Note: the PDK is modified. The flow below ran on IHP SG13G2 with a modified .lib file, in which the cells' delays, pin capacitances and power were randomly rescaled. The results are therefore not those of the original IHP SG13G2. The other PDK files (.lef, .gds, wire RC) are unchanged.

==> config.mk <==
export PLATFORM = ihp-sg13g2
export DESIGN_NAME = aqfp_pipo_sequencer_flat
export DESIGN_NICKNAME = d
export VERILOG_FILES = /design/src/rtl/aqfp_pipo_sequencer_pkg.sv /design/src/rtl/aqfp_pipo_sequencer_if.sv /design/src/rtl/aqfp_pipo_sequencer_sync_fifo.sv /design/src/rtl/aqfp_pipo_sequencer.sv /design/src/flat_wrapper.sv
export SDC_FILE = /design/constraint.sdc
export NUM_CORES = 1
export LEC_CHECK = 0
export BUFFER_PORTS_ARGS = -buffer_cell sg13g2_buf_2
export CORE_ASPECT_RATIO = 2
export CORE_MARGIN = 20
export CORE_UTILIZATION = 36
export CTS_CLUSTER_SIZE = 6
export DETAILED_ROUTE_END_ITERATION = 7
export LIB_FILES = /design/modified/sg13g2_stdcell_typ_1p20V_25C.lib
export PLACE_DENSITY_LB_ADDON = 0.1
export SLEW_MARGIN = 5
export SYNTH_ARGS = -nofsm -noshare
export SYNTH_HDL_FRONTEND = slang
export SYNTH_SLANG_ARGS = --single-unit
==> constraint.sdc <==
create_clock -name clk -period 1.5 [get_ports clk]
set_input_delay 0.3 -clock clk [delete_from_list [all_inputs] [get_ports clk]]
set_output_delay 0.3 -clock clk [all_outputs]
set_load 0.01 [all_outputs]
==> src/rtl/aqfp_pipo_sequencer_pkg.sv <==
// Shared phase types and helpers for the AQFP launch/capture sequencer.
package aqfp_pipo_sequencer_pkg;

    localparam int N_PHASES = 8;

    typedef logic [2:0] phase_t;

    // The launch edge is the edge that wraps the counter back to phase 0.
    localparam phase_t LAUNCH_PHASE = 3'd7;

    function automatic logic [N_PHASES-1:0] phase_onehot(input phase_t ph);
        logic [N_PHASES-1:0] oh;
        oh     = 8'h00;
        oh[ph] = 1'b1;
        return oh;
    endfunction

endpackage

==> src/rtl/aqfp_pipo_sequencer_if.sv <==
// Input and output valid/ready streams of the sequencer.
interface aqfp_pipo_sequencer_if #(
    parameter int N_PI = 5,
    parameter int N_PO = 2
);
    logic            in_valid;
    logic            in_ready;
    logic [N_PI-1:0] in_data;
    logic            out_valid;
    logic            out_ready;
    logic [N_PO-1:0] out_data;

    modport master (
        output in_valid, in_data, out_ready,
        input  in_ready, out_valid, out_data
    );

    modport slave (
        input  in_valid, in_data, out_ready,
        output in_ready, out_valid, out_data
    );
endinterface

==> src/rtl/aqfp_pipo_sequencer_sync_fifo.sv <==
// Synchronous FIFO, power-of-two depth, no write-to-read bypass.
module aqfp_sync_fifo #(
    parameter int WIDTH = 2,
    parameter int DEPTH = 4,
    parameter int CW    = $clog2(DEPTH) + 1
) (
    input  logic             clk,
    input  logic             rst_n,
    input  logic             push_i,
    input  logic [WIDTH-1:0] push_data_i,
    input  logic             pop_i,
    output logic [WIDTH-1:0] pop_data_o,
    output logic             full_o,
    output logic             empty_o,
    output logic [CW-1:0]    count_o
);
    localparam int AW = $clog2(DEPTH);

    logic [WIDTH-1:0] mem_q [DEPTH];
    logic [AW-1:0]    wr_ptr_q, wr_ptr_d;
    logic [AW-1:0]    rd_ptr_q, rd_ptr_d;
    logic [CW-1:0]    count_q, count_d;
    logic             push_ok_s, pop_ok_s;

    assign full_o     = (count_q == CW'(DEPTH));
    assign empty_o    = (count_q == {CW{1'b0}});
    assign count_o    = count_q;
    assign pop_data_o = mem_q[rd_ptr_q];

    // Next-state pointers and occupancy.
    always_comb begin
        push_ok_s = push_i && !full_o;
        pop_ok_s  = pop_i && !empty_o;
        wr_ptr_d  = wr_ptr_q;
        rd_ptr_d  = rd_ptr_q;
        count_d   = count_q;
        if (push_ok_s) begin
            wr_ptr_d = wr_ptr_q + AW'(1);
        end else begin
            wr_ptr_d = wr_ptr_q;
        end
        if (pop_ok_s) begin
            rd_ptr_d = rd_ptr_q + AW'(1);
        end else begin
            rd_ptr_d = rd_ptr_q;
        end
        case ({push_ok_s, pop_ok_s})
            2'b10:   count_d = count_q + CW'(1);
            2'b01:   count_d = count_q - CW'(1);
            default: count_d = count_q;
        endcase
    end

    // Pointer and count registers.
    always_ff @(posedge clk) begin
        if (!rst_n) begin
            wr_ptr_q <= {AW{1'b0}};
            rd_ptr_q <= {AW{1'b0}};
            count_q  <= {CW{1'b0}};
        end else begin
            wr_ptr_q <= wr_ptr_d;
            rd_ptr_q <= rd_ptr_d;
            count_q  <= count_d;
        end
    end

    // Storage; contents need no reset since occupancy gates visibility.
    always_ff @(posedge clk) begin
        if (push_ok_s) begin
            mem_q[wr_ptr_q] <= push_data_i;
        end
    end

endmodule

==> src/rtl/aqfp_pipo_sequencer.sv <==
// Launches input vectors onto the AQFP PI bus once per phase rotation and
// captures PO values LAT_PHASES clocks later into a credit-protected FIFO.
module aqfp_pipo_sequencer
    import aqfp_pipo_sequencer_pkg::*;
#(
    parameter int N_PI       = 5,
    parameter int N_PO       = 2,
    parameter int LAT_PHASES = 9,
    parameter int OUT_DEPTH  = 4
) (
    input  logic                  clk,
    input  logic                  rst_n,
    aqfp_pipo_sequencer_if.slave  bus,
    output logic [N_PHASES-1:0]   phase_oh,
    output logic [N_PI-1:0]       pi_data,
    input  logic [N_PO-1:0]       po_data,
    output logic [3:0]            in_flight
);
    localparam int CW = $clog2(OUT_DEPTH) + 1;

    phase_t                phase_q, phase_d;
    logic [N_PHASES-1:0]   phase_oh_q, phase_oh_d;
    logic [N_PI-1:0]       hold_q, hold_d;
    logic                  hold_valid_q, hold_valid_d;
    logic                  in_ready_q, in_ready_d;
    logic [N_PI-1:0]       pi_data_q, pi_data_d;
    logic [LAT_PHASES-1:0] dl_q, dl_d;
    logic [3:0]            in_flight_q, in_flight_d;

    logic                  accept_s, launch_s, capture_s, credit_ok_s;
    logic                  fifo_full_s, fifo_empty_s;
    logic [CW-1:0]         fifo_count_s;
    logic [N_PO-1:0]       fifo_data_s;

    assign accept_s    = bus.in_valid && in_ready_q;
    assign capture_s   = dl_q[LAT_PHASES-1];
    // Pre-edge occupancy only: a pop in this cycle does not free a credit yet.
    assign credit_ok_s = (int'(in_flight_q) + int'(fifo_count_s)) < OUT_DEPTH;
    assign launch_s    = (phase_q == LAUNCH_PHASE) && (hold_valid_q || accept_s) && credit_ok_s;

    // Next-state for phase, hold register, PI bus, delay line and credits.
    always_comb begin
        phase_d      = phase_q + 3'd1;
        phase_oh_d   = phase_onehot(phase_d);
        hold_d       = hold_q;
        hold_valid_d = hold_valid_q;
        pi_data_d    = pi_data_q;
        if (launch_s) begin
            hold_valid_d = 1'b0;
        end else if (accept_s) begin
            hold_d       = bus.in_data;
            hold_valid_d = 1'b1;
        end else begin
            hold_valid_d = hold_valid_q;
        end
        // An entry arriving on the launch edge itself goes straight to the bus.
        if (phase_q == LAUNCH_PHASE) begin
            pi_data_d = launch_s ? (hold_valid_q ? hold_q : bus.in_data) : {N_PI{1'b0}};
        end else begin
            pi_data_d = pi_data_q;
        end
        in_ready_d = !hold_valid_d;
        dl_d       = (dl_q << 1) | LAT_PHASES'(launch_s);
        case ({launch_s, capture_s})
            2'b10:   in_flight_d = in_flight_q + 4'd1;
            2'b01:   in_flight_d = in_flight_q - 4'd1;
            default: in_flight_d = in_flight_q;
        endcase
    end

    // State registers with synchronous active-low reset.
    always_ff @(posedge clk) begin
        if (!rst_n) begin
            phase_q      <= 3'd0;
            phase_oh_q   <= 8'h01;
            hold_q       <= {N_PI{1'b0}};
            hold_valid_q <= 1'b0;
            in_ready_q   <= 1'b0;
            pi_data_q    <= {N_PI{1'b0}};
            dl_q         <= {LAT_PHASES{1'b0}};
            in_flight_q  <= 4'd0;
        end else begin
            phase_q      <= phase_d;
            phase_oh_q   <= phase_oh_d;
            hold_q       <= hold_d;
            hold_valid_q <= hold_valid_d;
            in_ready_q   <= in_ready_d;
            pi_data_q    <= pi_data_d;
            dl_q         <= dl_d;
            in_flight_q  <= in_flight_d;
        end
    end

    aqfp_sync_fifo #(
        .WIDTH (N_PO),
        .DEPTH (OUT_DEPTH),
        .CW    (CW)
    ) u_out_fifo (
        .clk         (clk),
        .rst_n       (rst_n),
        .push_i      (capture_s && !fifo_full_s),
        .push_data_i (po_data),
        .pop_i       (bus.out_valid && bus.out_ready),
        .pop_data_o  (fifo_data_s),
        .full_o      (fifo_full_s),
        .empty_o     (fifo_empty_s),
        .count_o     (fifo_count_s)
    );

    assign bus.in_ready  = in_ready_q;
    assign bus.out_valid = !fifo_empty_s;
    assign bus.out_data  = fifo_data_s;
    assign phase_oh      = phase_oh_q;
    assign pi_data       = pi_data_q;
    assign in_flight     = in_flight_q;

endmodule
==> src/flat_wrapper.sv <==
// flat-port wrapper written by rule: the top's interface ports become plain ports
module aqfp_pipo_sequencer_flat import aqfp_pipo_sequencer_pkg::*;
#(
    parameter int N_PI       = 5,
    parameter int N_PO       = 2,
    parameter int LAT_PHASES = 9,
    parameter int OUT_DEPTH  = 4
)
  (clk, rst_n, phase_oh, pi_data, po_data, in_flight, bus_in_valid, bus_in_data, bus_out_ready, bus_in_ready, bus_out_valid, bus_out_data);
  aqfp_pipo_sequencer_if #(.N_PI(N_PI), .N_PO(N_PO)) bus_i ();
  input  logic clk;
  input  logic rst_n;
  output logic [N_PHASES-1:0] phase_oh;
  output logic [N_PI-1:0] pi_data;
  input  logic [N_PO-1:0] po_data;
  output logic [3:0] in_flight;
  input wire logic [$bits(bus_i.in_valid)-1:0] bus_in_valid;
  input wire logic [$bits(bus_i.in_data)-1:0] bus_in_data;
  input wire logic [$bits(bus_i.out_ready)-1:0] bus_out_ready;
  output wire logic [$bits(bus_i.in_ready)-1:0] bus_in_ready;
  output wire logic [$bits(bus_i.out_valid)-1:0] bus_out_valid;
  output wire logic [$bits(bus_i.out_data)-1:0] bus_out_data;
  assign bus_i.in_valid = bus_in_valid;
  assign bus_i.in_data = bus_in_data;
  assign bus_i.out_ready = bus_out_ready;
  assign bus_in_ready = bus_i.in_ready;
  assign bus_out_valid = bus_i.out_valid;
  assign bus_out_data = bus_i.out_data;
  aqfp_pipo_sequencer #(.N_PI(N_PI), .N_PO(N_PO), .LAT_PHASES(LAT_PHASES), .OUT_DEPTH(OUT_DEPTH)) u_core (.clk(clk), .rst_n(rst_n), .bus(bus_i), .phase_oh(phase_oh), .pi_data(pi_data), .po_data(po_data), .in_flight(in_flight));
endmodule
==> ihp-sg13g2_excerpts/config.mk <==
# From ihp-sg13g2/config.mk (excerpt)
# A value set with ?= is a default, which the design's own settings replace.
export DONT_USE_CELLS += \
sg13g2_lgcp_1 \
sg13g2_sighold \
sg13g2_slgcp_1 \
sg13g2_dfrbp_2
export IO_PLACER_V ?= Metal2
export IO_PLACER_H ?= Metal3
export CORE_MARGIN ?= 17.5
export PLACE_DENSITY ?= 0.65
export MIN_ROUTING_LAYER    ?= Metal2
export MAX_ROUTING_LAYER    ?= Metal5
==> ihp-sg13g2_excerpts/tech.lef <==
# From ihp-sg13g2/lef/sg13g2_tech.lef (excerpt)
LAYER Metal2
  TYPE ROUTING ;
  DIRECTION VERTICAL ;
  PITCH 0.48 ;
  WIDTH 0.20 ;
END Metal2
LAYER Metal3
  TYPE ROUTING ;
  DIRECTION HORIZONTAL ;
  PITCH 0.42 ;
  WIDTH 0.20 ;
END Metal3
LAYER Metal4
  TYPE ROUTING ;
  DIRECTION VERTICAL ;
  PITCH 0.48 ;
  WIDTH 0.20 ;
END Metal4
LAYER Metal5
  TYPE ROUTING ;
  DIRECTION HORIZONTAL ;
  PITCH 0.42 ;
  WIDTH 0.20 ;
END Metal5
# From ihp-sg13g2/lef/sg13g2_stdcell.lef (excerpt)
SITE CoreSite
  CLASS CORE ;
  SIZE 0.48 BY 3.78 ;
END CoreSite
==> ihp-sg13g2_excerpts/setRC.tcl <==
# From ihp-sg13g2/setRC.tcl (excerpt)
# Resistance in kohm and capacitance in pF, per um of wire. Final timing uses extracted values instead.
set_layer_rc -layer Metal2 -resistance 2.53519E-03 -capacitance 1.69121E-04
set_layer_rc -layer Metal3 -resistance 1.54329E-03 -capacitance 1.82832E-04
set_layer_rc -layer Metal4 -resistance 6.31424E-04 -capacitance 1.66454E-04
set_layer_rc -layer Metal5 -resistance 6.84051E-04 -capacitance 8.57431E-05
set_wire_rc -signal -resistance 2.07259E-03 -capacitance 1.73072E-04
set_wire_rc -clock -resistance 2.48603E-03 -capacitance 1.44812E-04
==> ihp-sg13g2_excerpts/modified/cells.lib <==
/* Modified .lib (not the original IHP SG13G2 values) */
/* An excerpt, not the whole library; the values are the modified ones that the flow read. Cells:
   for some kinds of gate, the type with the most total area after synthesis (run 1). Some cells of
   the worst setup path after synthesis (run 1) are included. Some of that path's arcs have their
   delay table, with only the index points near the path's slews and loads. Further tables are
   examples, with their first few index points only. Everything else is left out. */
/* /design/modified/sg13g2_stdcell_typ_1p20V_25C.lib (modified) */
library (sg13g2_stdcell_typ_1p20V_25C) {
  delay_model : table_lookup;
  capacitive_load_unit (1,pf);
  leakage_power_unit : "1pW";
  time_unit : "1ns";
  voltage_unit : "1V";
  nom_voltage : 1.2;
  power_lut_template (POWER_7x7ds1) {
    variable_1 : input_transition_time;
    variable_2 : total_output_net_capacitance;
  }
  lu_table_template (TIMING_DELAY_7x7ds1) {
    variable_1 : input_net_transition;
    variable_2 : total_output_net_capacitance;
  }
  power_lut_template (passive_POWER_7x1ds1) {
    variable_1 : input_transition_time;
  }
  cell (sg13g2_a21oi_1) {
    area : 9.072;
    cell_leakage_power : 125.925;
    pin (Y) {
      direction : "output";
      function : "!((A1*A2)+B1)";
      max_capacitance : 0.3;
      timing () {
        related_pin : "A1";
        timing_sense : negative_unate;
        timing_type : combinational;
        cell_rise (TIMING_DELAY_7x7ds1) {
          index_1 ("0.0186, 0.0966, 0.174");
          index_2 ("0.001, 0.0234");
          values ( \
            "0.0248624, 0.0947126", \
            "0.0385033, 0.111916", \
            "0.0459704, 0.12638" \
          );
        }
      }
    }
    pin (A1) {
      direction : "input";
      capacitance : 0.00220016;
    }
    pin (A2) {
      direction : "input";
      capacitance : 0.00222613;
    }
    pin (B1) {
      direction : "input";
      capacitance : 0.00210115;
    }
  }
  cell (sg13g2_and2_1) {
    area : 9.072;
    cell_leakage_power : 118.345;
    pin (X) {
      direction : "output";
      function : "(A*B)";
      max_capacitance : 0.3;
      timing () {
        related_pin : "A";
        timing_sense : positive_unate;
        timing_type : combinational;
        cell_rise (TIMING_DELAY_7x7ds1) {
          index_1 ("0.0186, 0.0966, 0.174");
          index_2 ("0.001, 0.0234, 0.039");
          values ( \
            "0.0649715, 0.13238, 0.175209", \
            "0.0965175, 0.16488, 0.207635", \
            "0.117219, 0.186391, 0.229367" \
          );
        }
      }
      internal_power () {
        related_pin : "B";
        rise_power (POWER_7x7ds1) {
          index_1 ("0.0186, 0.0966");
          index_2 ("0.001, 0.0234");
          values ( \
            "0.00707219, 0.00743644", \
            "0.00684907, 0.00717514" \
          );
        }
      }
    }
    pin (A) {
      direction : "input";
      capacitance : 0.00200862;
    }
    pin (B) {
      direction : "input";
      capacitance : 0.00200353;
    }
  }
  cell (sg13g2_buf_1) {
    area : 7.2576;
    cell_leakage_power : 76.1187;
    pin (X) {
      direction : "output";
      function : "A";
      max_capacitance : 0.3;
    }
    pin (A) {
      direction : "input";
      capacitance : 0.00190125;
    }
  }
  cell (sg13g2_buf_4) {
    area : 14.5152;
    pin (X) {
      direction : "output";
      function : "A";
      max_capacitance : 1.2;
      timing () {
        related_pin : "A";
        timing_sense : positive_unate;
        timing_type : combinational;
        cell_fall (TIMING_DELAY_7x7ds1) {
          index_1 ("0.0186, 0.0966");
          index_2 ("0.001, 0.0936");
          values ( \
            "0.0424623, 0.0861193", \
            "0.0678947, 0.112237" \
          );
        }
      }
    }
    pin (A) {
      direction : "input";
      capacitance : 0.00310981;
    }
  }
  cell (sg13g2_dfrbpq_1) {
    area : 48.9888;
    cell_leakage_power : 275.679;
    pin (Q) {
      direction : "output";
      function : "IQ";
      max_capacitance : 0.3;
      timing () {
        related_pin : "CLK";
        timing_sense : non_unate;
        timing_type : rising_edge;
        cell_rise (TIMING_DELAY_7x7ds1) {
          index_1 ("0.0186, 0.0966");
          index_2 ("0.001, 0.0234, 0.039");
          values ( \
            "0.0828454, 0.117425, 0.140382", \
            "0.102758, 0.137642, 0.160661" \
          );
        }
      }
    }
    pin (CLK) {
      direction : "input";
      capacitance : 0.0025758;
      internal_power () {
        rise_power (passive_POWER_7x1ds1) {
          index_1 ("0.0186, 0.0966");
          values ( \
            "0.0111573, 0.0107671" \
          );
        }
      }
    }
    pin (D) {
      direction : "input";
      capacitance : 0.00132025;
    }
    pin (RESET_B) {
      direction : "input";
      capacitance : 0.00473059;
    }
    ff (IQ,IQN) {
      clear : "RESET_B'";
      clocked_on : "CLK";
      next_state : "D";
    }
  }
  cell (sg13g2_inv_1) {
    area : 5.4432;
    cell_leakage_power : 59.853;
    pin (Y) {
      direction : "output";
      function : "!(A)";
      max_capacitance : 0.3;
      timing () {
        related_pin : "A";
        timing_sense : negative_unate;
        timing_type : combinational;
        cell_rise (TIMING_DELAY_7x7ds1) {
          index_1 ("0.0186, 0.0966, 0.174");
          index_2 ("0.001, 0.0234");
          values ( \
            "0.0180969, 0.0747093", \
            "0.0350534, 0.112094", \
            "0.0435242, 0.141706" \
          );
        }
      }
    }
    pin (A) {
      direction : "input";
      capacitance : 0.00295347;
    }
  }
  cell (sg13g2_mux2_1) {
    area : 18.144;
    cell_leakage_power : 155.194;
    pin (X) {
      direction : "output";
      function : "(!S*A0)+(S*A1)";
      max_capacitance : 0.3;
      timing () {
        related_pin : "A0";
        timing_sense : positive_unate;
        timing_type : combinational;
        cell_rise (TIMING_DELAY_7x7ds1) {
          index_1 ("0.0186, 0.0966");
          index_2 ("0.001, 0.0234");
          values ( \
            "0.0404365, 0.076582", \
            "0.0586134, 0.0949291" \
          );
        }
      }
      internal_power () {
        related_pin : "S";
        rise_power (POWER_7x7ds1) {
          index_1 ("0.0186, 0.0966, 0.174");
          index_2 ("0.001, 0.0234, 0.039");
          values ( \
            "0.0120721, 0.0125783, 0.0126149", \
            "0.0119506, 0.0124312, 0.0125088", \
            "0.0119091, 0.0122955, 0.0123774" \
          );
        }
      }
    }
    pin (A0) {
      direction : "input";
      capacitance : 0.00255811;
    }
    pin (A1) {
      direction : "input";
      capacitance : 0.00265384;
    }
    pin (S) {
      direction : "input";
      capacitance : 0.00464629;
    }
  }
  cell (sg13g2_nand2_1) {
    area : 7.2576;
    cell_leakage_power : 77.9958;
    pin (Y) {
      direction : "output";
      function : "!(A*B)";
      max_capacitance : 0.3;
      timing () {
        related_pin : "A";
        timing_sense : negative_unate;
        timing_type : combinational;
        cell_rise (TIMING_DELAY_7x7ds1) {
          index_1 ("0.0186, 0.0966, 0.174");
          index_2 ("0.001, 0.0234");
          values ( \
            "0.0181744, 0.0694882", \
            "0.0349645, 0.10361", \
            "0.0433434, 0.130646" \
          );
        }
      }
    }
    pin (A) {
      direction : "input";
      capacitance : 0.00210673;
    }
    pin (B) {
      direction : "input";
      capacitance : 0.00217403;
    }
  }
  cell (sg13g2_nor2_1) {
    area : 7.2576;
    cell_leakage_power : 82.0943;
    pin (Y) {
      direction : "output";
      function : "!(A+B)";
      max_capacitance : 0.3;
      timing () {
        related_pin : "B";
        timing_sense : negative_unate;
        timing_type : combinational;
        cell_fall (TIMING_DELAY_7x7ds1) {
          index_1 ("0.0186, 0.0966");
          index_2 ("0.001, 0.0234");
          values ( \
            "0.0131632, 0.0442444", \
            "0.0259179, 0.0718686" \
          );
        }
      }
    }
    pin (A) {
      direction : "input";
      capacitance : 0.00273661;
    }
    pin (B) {
      direction : "input";
      capacitance : 0.00262715;
    }
  }
  cell (sg13g2_o21ai_1) {
    area : 9.072;
    cell_leakage_power : 68.3856;
    pin (Y) {
      direction : "output";
      function : "!((A1+A2)*B1)";
      max_capacitance : 0.3;
      timing () {
        related_pin : "A1";
        timing_sense : negative_unate;
        timing_type : combinational;
        cell_rise (TIMING_DELAY_7x7ds1) {
          index_1 ("0.0186, 0.0966, 0.174");
          index_2 ("0.001, 0.0234, 0.039");
          values ( \
            "0.0528048, 0.176665, 0.261477", \
            "0.0753252, 0.202265, 0.287301", \
            "0.0899684, 0.224174, 0.309521" \
          );
        }
      }
    }
    pin (A1) {
      direction : "input";
      capacitance : 0.00262981;
    }
    pin (A2) {
      direction : "input";
      capacitance : 0.00260567;
    }
    pin (B1) {
      direction : "input";
      capacitance : 0.00250351;
    }
  }
  cell (sg13g2_or2_1) {
    area : 9.072;
    cell_leakage_power : 113.746;
    pin (X) {
      direction : "output";
      function : "(A+B)";
      max_capacitance : 0.3;
    }
    pin (A) {
      direction : "input";
      capacitance : 0.00192563;
    }
    pin (B) {
      direction : "input";
      capacitance : 0.00179175;
    }
  }
  cell (sg13g2_or4_1) {
    area : 14.5152;
    pin (X) {
      direction : "output";
      function : "(A+B+C+D)";
      max_capacitance : 0.3;
      timing () {
        related_pin : "B";
        timing_sense : positive_unate;
        timing_type : combinational;
        cell_fall (TIMING_DELAY_7x7ds1) {
          index_1 ("0.0186, 0.0966, 0.174");
          index_2 ("0.001, 0.0234");
          values ( \
            "0.175885, 0.26021", \
            "0.201615, 0.286093", \
            "0.220827, 0.305896" \
          );
        }
      }
    }
    pin (A) {
      direction : "input";
      capacitance : 0.00201852;
    }
    pin (B) {
      direction : "input";
      capacitance : 0.00194778;
    }
    pin (C) {
      direction : "input";
      capacitance : 0.00192222;
    }
    pin (D) {
      direction : "input";
      capacitance : 0.00185819;
    }
  }
  cell (sg13g2_tiehi) {
    area : 7.2576;
    cell_leakage_power : 34.259;
    pin (L_HI) {
      direction : "output";
      function : "1";
    }
  }
  cell (sg13g2_xnor2_1) {
    area : 14.5152;
    cell_leakage_power : 138.285;
    pin (Y) {
      direction : "output";
      function : "!(A^B)";
      max_capacitance : 0.3;
      timing () {
        related_pin : "A";
        timing_sense : non_unate;
        timing_type : combinational;
        cell_rise (TIMING_DELAY_7x7ds1) {
          index_1 ("0.0186, 0.0966, 0.174");
          index_2 ("0.001, 0.0234");
          values ( \
            "0.0331816, 0.113713", \
            "0.0499821, 0.133336", \
            "0.0604188, 0.150284" \
          );
        }
      }
    }
    pin (A) {
      direction : "input";
      capacitance : 0.00460987;
    }
    pin (B) {
      direction : "input";
      capacitance : 0.00417241;
    }
  }
}
(results with the modified .lib)
# ---- Word level (Yosys, flattened, before mapping)
# Memories as Yosys holds them, arrays and structs flattened. A register that Yosys moved wholly into a read port is not among the register bits.
# Index checks and enable logic that the tools add are counted.
# Widths: inputs -> output; s select.
dict set report word_totals {
  word_cells 59
  memories 1
  output_inout_bits 21
  inputBits 11
  ff_bits 43
  ram_bits 8
}
dict set report op_classes {
  mux 12
  bitwise_logic 2
  n_eq_ne 6
  addsub 8
  n_reduce_logical 16
  magnitude_cmp 3
}
# name depth word_bits rd rd_clocked_by_memory_dff wr line_no
set mem_list {}
lappend mem_list {u_core.u_out_fifo.mem_q 4 2 1 1 1 aqfp_pipo_sequencer_sync_fifo.sv:19} ;# logic [WIDTH-1:0] mem_q [DEPTH];
# op n
set ops {}
lappend ops {{$lt 32x4->1 const B} 1}
lappend ops {{$mux 5} 2}
lappend ops {{$or 9x1->9} 1}
lappend ops {{$logic_and 1x1->1} 8}
lappend ops {{$pmux 4 s2} 1}
lappend ops {{$add 3x1->3 const B} 2}
lappend ops {{$eq 3x3->1 const B} 2}
lappend ops {{$pmux 3 s2} 1}
lappend ops {{$add 4x3->5} 1}
lappend ops {{$mux 1} 5}
lappend ops {{$add 2x1->2 const B} 2}
lappend ops {{$add 4x1->4 const B} 1}
lappend ops {{$eq 2x1->1 const B} 2}
lappend ops {{$eq 2x2->1 const B} 2}
lappend ops {{$lt 3x4->1 const B} 1}
lappend ops {{$mux 2} 2}
lappend ops {{$reduce_bool 2->1} 2}
lappend ops {{$sub 4x1->4 const B} 1}
lappend ops {{$demux 1 s3} 1}
lappend ops {{$ge 3x1->1 const B} 1}
lappend ops {{$logic_not 1->1} 3}
lappend ops {{$logic_not 3->1} 1}
lappend ops {{$sub 3x1->3 const B} 1}
lappend ops {{$reduce_and 2->1} 1}
lappend ops {{other kinds (2)} 2}

# ---- Longest topological paths before layout
# Gate-level depths: netlist (run 1).
dict set report logic_depth {
  word_depth 6
  depth_mapped 7
  ltp_nobuf 5
}

# ---- Hierarchy
# Synthesis (run 1) repeated with hierarchy kept, for this count alone.
dict set report hier_totals {
  hier_cells 220
  area_unflattened_um2 4363.6
}
# mod instances area_each_um2 seq_area_each_um2 cells_each
set modules_own_cells {}
lappend modules_own_cells {aqfp_pipo_sequencer 1 2792.4 1763.6 141}
lappend modules_own_cells {aqfp_sync_fifo 1 1571.3 832.8 79}

# ---- Worst setup path after synthesis (run 1)
# No wires, ideal clock.
dict set report synth_path {
  kind {input-to-reg}
  from {in bus_in_valid}
  to {reg u_core.pi_data_q[0] (netlist: u_core.pi_data[0])}
  cell_stages 5
  t_arrival_ns 0.701
  t_required_ns 1.435
  path_buffers 1
  setup_slack_ns 0.734
  setup_ns 0.065
  cell_sequence {and2_1 nor2_1 or4_1 buf_4 o21ai_1}
}
dict set report synth_via {
  elab_chain_len 5
}
# element line_no
set synth_rtl {}
lappend synth_rtl {{start: declaration} flat_wrapper.sv:17} ;# input wire logic [$bits(bus_i.in_valid)-1:0] bus_in_valid;
lappend synth_rtl {{$logic_and 1x1->1} aqfp_pipo_sequencer.sv:35} ;# assign accept_s = bus.in_valid && in_ready_q;
lappend synth_rtl {{$logic_or 1x1->1} aqfp_pipo_sequencer.sv:39} ;# assign launch_s = (phase_q == LAUNCH_PHASE) && (hold_valid_q || accept_s) && credit_ok_s;
lappend synth_rtl {{$logic_and 1x1->1 (2 in a row)} aqfp_pipo_sequencer.sv:39}
lappend synth_rtl {{$mux 5} aqfp_pipo_sequencer.sv:58} ;# pi_data_d = launch_s ? (hold_valid_q ? hold_q : bus.in_data) : {N_PI{1'b0}};
lappend synth_rtl {{end signal: assignment} aqfp_pipo_sequencer.sv:79} ;# pi_data_q <= {N_PI{1'b0}};
lappend synth_rtl {{end signal: assignment} aqfp_pipo_sequencer.sv:88} ;# pi_data_q <= pi_data_d;
lappend synth_rtl {{end: declaration} aqfp_pipo_sequencer.sv:26} ;# logic [N_PI-1:0] pi_data_q, pi_data_d;
# No other way between the ends.
# A chain may end at the register's enable or synchronous reset.

# ---- Final worst setup path (run 1)
dict set report layout_path {
  from {reg u_core.in_flight_q[1] (netlist: u_core.in_flight[1])}
  to {reg u_core.hold_q[4]}
}
dict set report layout_via {
  elab_chain_len 5
}
# element line_no
set layout_rtl {}
lappend layout_rtl {{start: declaration} aqfp_pipo_sequencer.sv:28} ;# logic [3:0] in_flight_q, in_flight_d;
lappend layout_rtl {{start signal: assignment} aqfp_pipo_sequencer.sv:90} ;# in_flight_q <= in_flight_d;
lappend layout_rtl {{$add 4x3->5} aqfp_pipo_sequencer.sv:38} ;# assign credit_ok_s = (int'(in_flight_q) + int'(fifo_count_s)) < OUT_DEPTH;
lappend layout_rtl {{$lt 32x4->1} aqfp_pipo_sequencer.sv:38}
lappend layout_rtl {{$logic_and 1x1->1} aqfp_pipo_sequencer.sv:39}
lappend layout_rtl {{$not 1->1 (no source line)} --}
lappend layout_rtl {{$reduce_and 2->1 (no source line)} --}
lappend layout_rtl {{end signal: assignment} aqfp_pipo_sequencer.sv:76} ;# hold_q <= {N_PI{1'b0}};
lappend layout_rtl {{end signal: assignment} aqfp_pipo_sequencer.sv:85} ;# hold_q <= hold_d;
lappend layout_rtl {{end: declaration} aqfp_pipo_sequencer.sv:23} ;# logic [N_PI-1:0] hold_q, hold_d;
# No other way between the ends.

# ---- Cells and area after synthesis (run 1), for the excerpt's cell types
# cell_type n area_um2
set synth_cell_usage {}
lappend synth_cell_usage {dfrbpq_1 53 2596.4}
lappend synth_cell_usage {mux2_1 18 326.6}
lappend synth_cell_usage {and2_1 20 181.4}
lappend synth_cell_usage {nor2_1 16 116.1}
lappend synth_cell_usage {a21oi_1 10 90.7}
lappend synth_cell_usage {nand2_1 10 72.6}
lappend synth_cell_usage {o21ai_1 8 72.6}
lappend synth_cell_usage {xnor2_1 5 72.6}
lappend synth_cell_usage {inv_1 11 59.9}
lappend synth_cell_usage {buf_1 5 36.3}
lappend synth_cell_usage {or2_1 2 18.1}
lappend synth_cell_usage {buf_4 1 14.5}
lappend synth_cell_usage {or4_1 1 14.5}
lappend synth_cell_usage {tiehi 1 7.3}
lappend synth_cell_usage {{types not in the excerpt (15)} 40 499.0}
lappend synth_cell_usage {total 201 4178.6}

# ---- Cell delays on the worst setup path before layout (run 1)
# No wires, ideal clock.
dict set report synth_path_start {
  kind {input-to-reg}
  input_arrival_ns 0.3000
}
# cell_type pins edge_in_out in_slew_ns fanout load_cap_pF cell_delay_ns
set synth_path_arcs {}
lappend synth_path_arcs {and2_1 {A to X} {rise to rise} 0.0000 2 0.0053 0.0702}
lappend synth_path_arcs {nor2_1 {B to Y} {rise to fall} 0.0348 4 0.0124 0.0333}
lappend synth_path_arcs {or4_1 {B to X} {fall to fall} 0.0286 1 0.0030 0.1866}
lappend synth_path_arcs {buf_4 {A to X} {fall to fall} 0.0408 6 0.0157 0.0566}
lappend synth_path_arcs {o21ai_1 {A1 to Y} {fall to rise} 0.0189 1 0.0013 0.0546}
dict set report synth_path_end {
  t_arrival_ns 0.7014
  t_required_ns 1.4352
  setup_slack_ns 0.7338
}

(results with the modified .lib)
==> results of run 1 <==
[cell families after synthesis]
logic type | synth area share [%]
and+or+nand+nor | 17.6
other | 0.174
muxes | 9.64
AOI/OAI and AO/OA | 4.21
buffers and inverters | 3.43
xor gates and xnor gates | 2.78
DFF | 62.1
[registers in the layout, summed over array words and instances (netlist names), named ones only]
register	cells
u_core.u_out_fifo.mem_q	8
u_core.hold_q	5
u_core.phase_oh	8
u_core.u_out_fifo.count_o	3
u_core.in_flight	4
u_core.bus.in_ready	1
u_core.u_out_fifo.wr_ptr_q	2
u_core.u_out_fifo.rd_ptr_q	2
u_core.pi_data	5
u_core.dl_q	9
u_core.hold_valid_q	1
u_core.phase_q	3
[worst reg2reg max path: stages (launching register included)]
cell      delay, ns
dfrbpq_1       0.11
or2_1          0.12
a21o_1         0.08
o21ai_1        0.24
mux2_1         0.12
and2_1         0.07
[Yosys cell counts (2+ instances only)]
cell      count  share of area (%)
xor2_1        3                1.0
nand3_1       5                1.1
and4_1        2               0.69
or2_1         2               0.43
a21oi_1      10                2.2
nor3_1        8                1.7
nor2_1       16                2.8
and3_1        3               0.91
nand3b_1      2               0.61
and2_1       20                4.3
mux2_1       18                7.8
nand2_1      10                1.7
o21ai_1       8                1.7
nor4_1        2               0.52
nor2b_1       5                1.1
buf_1         5               0.87
mux4_1        2                1.8
nand2b_1      3               0.65
dfrbpq_1     53                 62
inv_1        11                1.4
xnor2_1       5                1.7
[cell type report]
| class | count | area share, % |
|---|---|---|
| clock buffers | 9 | 4.23 |
| clock inverters | 3 | 0.325 |
| inverters | 11 | 1.19 |
| multi-input cells | 128 | 28.5 |
| flip-flops and latches | 53 | 51.7 |
| tie cells | 53 | 7.66 |
| repair buffers | 36 | 6.33 |
[where the power goes]
part	total [mW]	internal (mW)	switching, mW
logic	0.153	0.0785	0.0750
clock network	0.713	0.404	0.308
registers	2.02	1.99	0.0235
[per-layer routing]
layer | share of wire (%) | track usage [%] | up-vias
Metal5 | 0 | 0 | -
Metal4 | 0.99 | 0 | 0
Metal3 | 35 | 5.45 | 10
Metal2 | 64 | 13.2 | 588
Metal1 | - | - | 847
[through the flow]
| step | util, % | area [µm²] |
|---|---|---|
| global route | 44.9 | 5020 |
| floorplan | - | 4560 |
| detailed placement | 42.8 | 4790 |
| global placement | 42.8 | 4790 |
| finish | 44.9 | 5020 |
| CTS | 44.9 | 5020 |
[how the worst max path moves through the flow]
stage               slack, ns                             end  cells after the start                             start
floorplan                0.73  u_core.pi_data[0]$_SDFFE_PN0P_                      5                      bus_in_valid
global placement         0.61  u_core.pi_data[2]$_SDFFE_PN0P_                      5                      bus_in_valid
detailed placement       0.60  u_core.pi_data[4]$_SDFFE_PN0P_                      5                      bus_in_valid
CTS                      0.68   u_core.hold_q[4]$_SDFFE_PN0P_                      5  u_core.in_flight[1]$_SDFFE_PN0P_
global route             0.62   u_core.hold_q[0]$_SDFFE_PN0P_                      5      u_core.phase_q[0]$_SDFF_PN0_
finish                   0.70   u_core.hold_q[4]$_SDFFE_PN0P_                      5  u_core.in_flight[1]$_SDFFE_PN0P_
==> flow_metrics.tcl, run 1 <==
set metrics [dict create \
    die_w_um 116 \
    fp.dieH_um 192 \
    antenna_found_initial 0 \
    timing.rr.start "u_core.in_flight[1]$_SDFFE_PN0P_" \
    p_total_mw 2.88 \
    reg2reg_to "u_core.hold_q[4]$_SDFFE_PN0P_" \
    maxCapViolCount 0 \
    rows 39 \
    synthDistinctLibCells 29 \
    path_max_fanout 5 \
    fillers 679 \
    cts-root-buf "buf_8" \
    drt_wl_total_um 6540 \
    cts_buffer_depth 2 \
    whs_ns 0.159 \
    hold_path_depth 2 \
    final.period_utilization_pct 53.0 \
    cp_data_required_time_ns 1.55 \
    yosysWarnings 1 \
    min_to "u_core.pi_data[3]$_SDFFE_PN0P_" \
    holdBufCountCts 0 \
    rrSetupSlack_ns 0.70 \
    worstHoldStart "u_core.pi_data[3]$_SDFFE_PN0P_" \
    criticalPathCategory "flop to flop" \
    crit_path_end_kind "flop" \
    synth-main-ff-cell "dfrbpq_1" \
    vias 1445 \
    cts.clk_slew.worst_paths_ns 0.02 \
    clock_latency_ns 0.11 \
    grt_overflow 0 \
    ys_seq_elements 53 \
    leakagePower_nw 243 \
    hold_class "flop to flop" \
    syn_area_um2 4180 \
    dp_hpwl_um 5180 \
    setup_viol 0 \
    wl_metal4_um 65 \
    cts_resized 0 \
    cp_top_family "compound AO/OA/AOI/OAI gates" \
    syn-instance-count 201 \
    cts_buffers 9 \
    first_global_vias 1521 \
    fmax_ghz 1.26 \
    cts_tree "built" \
    layout_common_cells "53 x dfrbpq_1, 53 x tiehi, 31 x buf_2, 20 x and2_1, 18 x mux2_1" \
    layout.area.seq_um2 2600 \
    drive_above_1_share_pct 14.0 \
    design.core.area_um2 11200 \
    maxSlewViolCount 0 \
    grt_max_degree 9 \
    power.density_nw_per_um2 574 \
    area.growth.synth_to_final_pct 20.1 \
    drt-pass1-iter-count 4 \
    dp.cells 281 \
    die-area_um2 22300 \
    viasPerCell 4.93 \
    instances_no_fill 293 \
    antenna_left 0 \
    gp_congestion 0.520 \
    taps 0 \
    min_period_ns 0.796 \
    postCtsSetupBuffers 0 \
    crit_slowest_cell "o21ai_1" \
    ys_seq_area_share_pct 62.1 \
    drv_fanout 0 \
    tightest_slew_ns 0.288 \
    wire_per_inst_um 22.3 \
    hold_violations 0 \
    grt_pass1_wl_um 10100 \
    critPathBufInv 0 \
    nets 303 \
    post-place-ws_ns 0.598 \
    finalSetupTns_ns 0 \
    cp_data_arrival_time_ns 0.84 \
    path_cells "or2_1 -> a21o_1 -> o21ai_1 -> mux2_1 -> and2_1" \
    grt_setup_unrepaired "no" \
    reg2regPathDepth 5 \
    first_iter_violations 51 \
    clock-sinks 53 \
    track_usage_pct 4.39 \
    start_kind "flop" \
    multi_input_area_um2 1430 \
    fin_ws_ns 0.704 \
    start_util_pct 37.4 \
    drcViolationCount 0 \
    slowest_delay_ns 0.24 \
    peakVddDrop_uv 3600 \
    wl_metal2_um 4220 \
    ios 32 \
    numPortBuffers 31 \
    slew_headroom_pct 88.5 \
    route.metal3.wl_um 2260 \
    run_status "complete, no violations" \
    syn_avg_cell_area_um2 20.8 \
    skew_ns 0.00232 \
    num_antenna_cells 0 \
    h-tree-depth 3 \
]
Note: power is estimated with default switching activity, not from simulation.
==> run 2: changes to the inputs <==
==> constraint.sdc (replaced) <==
create_clock -name clk -period 0.8 [get_ports clk]
set_input_delay 0.16 -clock clk [delete_from_list [all_inputs] [get_ports clk]]
set_output_delay 0.16 -clock clk [all_outputs]
set_load 0.01 [all_outputs]
(results with the modified .lib)
==> run 2 against run 1 <==
Compared with the run above: sequential share of layout area shrank 0.61 points; count of clock-buffer cells in the layout is the same; die area unchanged; highest routed layer unchanged; register-to-register slack lost 0.59 ns; largest cell class unchanged; sequential power is 87% higher; power rose by 89%; design area increased by 1.2%; wire length is 1.8% lower; non-clock buffer count increased by 8; first-iteration DRC count grew 22%; sequential cell count did not move.
==> flow_metrics.tcl, run 2 (synthesized netlist as in run 1, its figures left out) <==
set metrics [dict create \
    run_status "complete, no violations" \
    grt_pass1_wl_um 10200 \
    route.metal3.wl_um 2240 \
    post-place-ws_ns 0.0527 \
    cts_resized 0 \
    timing.rr.start "u_core.u_out_fifo.count_o[0]$_SDFFE_PN0P_" \
    hold_path_depth 2 \
    fmax_ghz 1.45 \
    p_clk_share_pct 25.1 \
    nets 311 \
    fin_util_pct 45.4 \
    maxSlewViolCount 0 \
    hold_violations 0 \
    skew_ns 0.00192 \
    rows 39 \
    clock-sinks 53 \
    die-area_um2 22300 \
    clock_latency_ns 0.11 \
    switchingPower_mw 0.784 \
    swShare_pct 14.4 \
    first_iter_violations 62 \
    reg2reg_to "u_core.pi_data[0]$_SDFFE_PN0P_" \
    drt_wl_total_um 6430 \
    combinationalPowerShare_pct 5.5 \
    leakagePower_nw 242 \
    drv_fanout 0 \
    largest_reg_flops 9 \
    fin_ws_ns 0.112 \
    p_int_mw 4.65 \
    reg2regPathDepth 4 \
    final.period_utilization_pct 86.0 \
    min_period_ns 0.688 \
    drcViolationCount 0 \
    wl_metal4_um 51 \
    cp_data_arrival_time_ns 0.73 \
    wire_per_inst_um 21.4 \
    grt_setup_unrepaired "no" \
    taps 0 \
    fp.dieH_um 192 \
    place_area_um2 4850 \
    design.core.area_um2 11200 \
    drive_above_1_share_pct 14.0 \
    cts_buffer_depth 2 \
    seqPwrFrac_pct 69.4 \
    crit_path_end_kind "flop" \
    num_antenna_cells 0 \
    start_kind "flop" \
    layout_common_cells "53 x dfrbpq_1, 53 x tiehi, 32 x buf_2, 20 x and2_1, 18 x mux2_1" \
    cts_tree "built" \
    drt-pass1-iter-count 4 \
    antenna_found_initial 0 \
    holdBufCountCts 0 \
    wl_metal2_um 4140 \
    dp_hpwl_um 5160 \
    vias 1465 \
    numPortBuffers 31 \
    finalSetupTns_ns 0 \
    cts.clk_slew.worst_paths_ns 0.02 \
    min_to "u_core.pi_data[3]$_SDFFE_PN0P_" \
    top_register "u_core.dl_q" \
    track_usage_pct 4.40 \
    rrSetupSlack_ns 0.11 \
    power.density_nw_per_um2 1070 \
    h-tree-depth 3 \
    postCtsSetupBuffers 0 \
    cp_data_required_time_ns 0.85 \
    die_w_um 116 \
    maxCapViolCount 0 \
    first_global_vias 1582 \
    gp_congestion 0.519 \
    hold_class "flop to flop" \
    start_util_pct 37.4 \
    grt_overflow 0 \
    peakVddDrop_uv 7820 \
    grt_max_degree 9 \
    setup_viol 0 \
    cts-root-buf "buf_8" \
    slew_headroom_pct 94.3 \
    cts_buffers 9 \
    area.growth.synth_to_final_pct 21.5 \
    tightest_slew_ns 0.144 \
    antenna_left 0 \
    p_total_mw 5.43 \
    worstHoldStart "u_core.pi_data[3]$_SDFFE_PN0P_" \
    viasPerCell 4.87 \
    stdcell_area_um2 5080 \
    ios 32 \
    path_max_fanout 8 \
    criticalPathCategory "flop to flop" \
]
[run 2: metrics by stage]
stage	hold slack [ns]	cells
after CTS	0.160	301
after global placement	0.154	289
after floorplan	0.146	253
final	0.157	301
after global routing	0.153	301
after detailed placement	0.157	289
[run 2: worst max path at each step]
stage	start	cells past startpoint	to	slack, ns
after global routing	u_core.u_out_fifo.count_o[0]$_SDFFE_PN0P_	4	u_core.pi_data[0]$_SDFFE_PN0P_	0.05
after CTS	u_core.u_out_fifo.count_o[0]$_SDFFE_PN0P_	4	u_core.pi_data[0]$_SDFFE_PN0P_	0.10
after global placement	bus_in_valid	5	u_core.pi_data[2]$_SDFFE_PN0P_	0.06
after detailed placement	bus_in_valid	5	u_core.pi_data[0]$_SDFFE_PN0P_	0.05
final	u_core.u_out_fifo.count_o[0]$_SDFFE_PN0P_	4	u_core.pi_data[0]$_SDFFE_PN0P_	0.11
after floorplan	bus_in_valid	5	u_core.pi_data[0]$_SDFFE_PN0P_	0.17
[run 2: power groups by stage]
stage	Sequential (mW)	Combinational (mW)	Clock, mW
floorplan	3.79	0.210	0
global placement	3.79	0.303	0
detailed placement	3.79	0.305	0
finish	3.77	0.301	1.36
CTS	3.77	0.306	1.41
global route	3.78	0.344	1.51
[run 2: final cells by class]
class / count / area [µm²]
multi-input combinational: 128 / 1430
sequential: 53 / 2600
clock inverter: 3 / 16.3
tie: 53 / 385
fill: 673 / 6100
inverter: 11 / 59.9
clock buffer: 9 / 212
timing repair buffer: 44 / 377
[run 2: metal layers]
metal / global-route usage, % / share of wire, %
Metal2: 13.2 / 64
Metal3: 5.53 / 35
Metal4: 0 / 0.79
Metal5: 0 / 0
[run 2: critical path, cell delays in order (launching register included)]
cell	delay, ns
dfrbpq_1	0.12
and2_1	0.09
a21o_1	0.07
or4_1	0.26
o21ai_1	0.09
==> run 3: changes to the inputs <==
--- a/config.mk
+++ b/config.mk
@@ -5,14 +5,15 @@
 export SDC_FILE = /design/constraint.sdc
 export NUM_CORES = 1
 export LEC_CHECK = 0
-export BUFFER_PORTS_ARGS = -buffer_cell sg13g2_buf_2
 export CORE_ASPECT_RATIO = 2
 export CORE_MARGIN = 20
 export CORE_UTILIZATION = 36
 export CTS_CLUSTER_SIZE = 6
 export DETAILED_ROUTE_END_ITERATION = 7
+export DONT_BUFFER_PORTS = 1
 export LIB_FILES = /design/modified/sg13g2_stdcell_typ_1p20V_25C.lib
 export PLACE_DENSITY_LB_ADDON = 0.1
+export RECOVER_POWER = 100
 export SLEW_MARGIN = 5
 export SYNTH_ARGS = -nofsm -noshare
 export SYNTH_HDL_FRONTEND = slang
(results with the modified .lib)
==> run 3 against run 2 <==
Compared with the run above: clock power is essentially flat; non-clock buffer count down 37; core utilization fell by 2.9 points; design area is 6.4% lower; register-to-register slack worse by 0.05 ns; setup slack worse by 0.051 ns; sequential power about the same; count of clock-buffer cells in the layout is the same; hold slack lost 0.042 ns; wire length fell by 2.9%; highest routed layer unchanged.
==> flow_metrics.tcl, run 3 (synthesized netlist as in run 1, its figures left out) <==
set metrics [dict create \
    antenna_left 0 \
    taps 0 \
    vias 1407 \
    top_register "u_core.dl_q" \
    design.core.area_um2 11200 \
    start_kind "flop" \
    leakagePower_nw 250 \
    first_global_vias 1426 \
    first_iter_violations 58 \
    hold_path_depth 1 \
    drcViolationCount 0 \
    gp_congestion 0.513 \
    largest_reg_flops 9 \
    drt-pass1-iter-count 4 \
    die-area_um2 22300 \
    antenna_found_initial 0 \
    slew_headroom_pct 93.7 \
    timing.rr.start "u_core.in_flight[1]$_SDFFE_PN0P_" \
    start_util_pct 37.4 \
    layout_common_cells "53 x dfrbpq_1, 53 x tiehi, 20 x and2_1, 18 x mux2_1, 16 x nor2_1" \
    fp.dieH_um 192 \
    route.metal3.wl_um 2340 \
    reg2reg_to "u_core.pi_data[2]$_SDFFE_PN0P_" \
    cts_tree "built" \
    postCtsSetupBuffers 0 \
    skew_ns 0.00130 \
    wl_metal2_um 3890 \
    fmax_ghz 1.35 \
    area.growth.synth_to_final_pct 13.7 \
    cp_data_arrival_time_ns 0.78 \
    crit_path_end_kind "flop" \
    grt_pass1_wl_um 9710 \
    track_usage_pct 4.20 \
    peakVddDrop_uv 5980 \
    finalSetupTns_ns 0 \
    p_total_mw 5.38 \
    critPathBufInv 0 \
    cts_buffers 9 \
    cts_resized 0 \
    h-tree-depth 3 \
    viasPerCell 5.33 \
    whs_ns 0.115 \
    drive_above_1_share_pct 3.79 \
    drv_fanout 0 \
    wl_metal4_um 9 \
    grt_max_degree 22 \
    min_period_ns 0.739 \
    cp_data_required_time_ns 0.84 \
    worstHoldStart "po_data[0]" \
    rrSetupSlack_ns 0.06 \
    maxUsedRoutingLayer "Metal4" \
    wire_per_inst_um 23.6 \
    drt_wl_total_um 6240 \
    tightest_slew_ns 0.159 \
    numPortBuffers 0 \
    slowest_delay_ns 0.26 \
    holdBufCountCts 0 \
    num_antenna_cells 0 \
    setup_viol 0 \
    die_w_um 116 \
    maxSlewViolCount 0 \
    cts_buffer_depth 2 \
    nets 274 \
    path_cells "or2_1 -> a21o_1 -> or4_1 -> o21ai_1" \
    dp_hpwl_um 4760 \
    crit_slowest_cell "or4_1" \
    clock-sinks 53 \
    run_status "complete, no violations" \
    grt_overflow 0 \
    maxCapViolCount 0 \
    cp_top_family "simple AND/OR/NAND/NOR gates" \
    hold_class "primary input to flop" \
    cts-root-buf "buf_8" \
    power.density_nw_per_um2 1130 \
    min_to "u_core.u_out_fifo.mem_q[3][0]$_DFFE_PP_" \
    criticalPathCategory "flop to flop" \
    path_max_fanout 6 \
    ios 32 \
    rows 39 \
    clock_latency_ns 0.11 \
    reg2regPathDepth 4 \
    final.period_utilization_pct 92.4 \
    cts.clk_slew.worst_paths_ns 0.02 \
    hold_violations 0 \
    grt_setup_unrepaired "no" \
]
-- run 3: changes by cell type in the layout (fill, tap and decap cells not counted), sizes merged --
cell  change
buf      -37
-- run 3: power breakdown --
part           switching, mW  internal (mW)
Sequential            0.0451           3.73
Clock                  0.601          0.758
Combinational          0.116          0.121
Total                  0.762           4.61
-- run 3: worst register-to-register path: stages, from the launching register on --
cell and delay, ns:
dfrbpq_1 0.12, or2_1 0.13, a21o_1 0.08, or4_1 0.26
o21ai_1 0.09
-- run 3: worst max path at each step --
stage                                                end  cells past startpoint                              from  slack (ns)
after global routing      u_core.pi_data[0]$_SDFFE_PN0P_                      4  u_core.in_flight[1]$_SDFFE_PN0P_       0.005
after global placement    u_core.pi_data[2]$_SDFFE_PN0P_                      4                      bus_in_valid        0.07
after detailed placement  u_core.pi_data[2]$_SDFFE_PN0P_                      4                      bus_in_valid        0.06
final                     u_core.pi_data[2]$_SDFFE_PN0P_                      4  u_core.in_flight[1]$_SDFFE_PN0P_        0.06
after CTS                 u_core.pi_data[2]$_SDFFE_PN0P_                      4  u_core.in_flight[1]$_SDFFE_PN0P_        0.05
after floorplan           u_core.pi_data[0]$_SDFFE_PN0P_                      5                      bus_in_valid        0.17
-- run 3: layout make-up --
type | instances | area [µm²]
fillers | 697 | 6430
flip-flops and latches | 53 | 2600
multi-input cells | 128 | 1430
tie cells | 53 | 385
clock buffers | 9 | 212
inverters | 11 | 59.9
repair buffers | 7 | 50.8
clock inverters | 3 | 16.3
-- run 3: stage by stage --
step                      worst slack [ns]  instances  utilization [%]  cell area [µm²]
after CTS                           0.0492        264             42.5             4750
after global placement              0.0709        252             40.5             4530
final                               0.0612        264             42.5             4750
after global routing               0.00479        264             42.5             4750
after floorplan                      0.174        253                -             4560
after detailed placement            0.0555        252             40.5             4530
-- run 3: routing by layer --
metal | global-route usage (%) | vias up
Metal5 | 0 | -
Metal4 | 0 | 0
Metal2 | 12.2 | 611
Metal1 | - | 794
Metal3 | 5.52 | 2
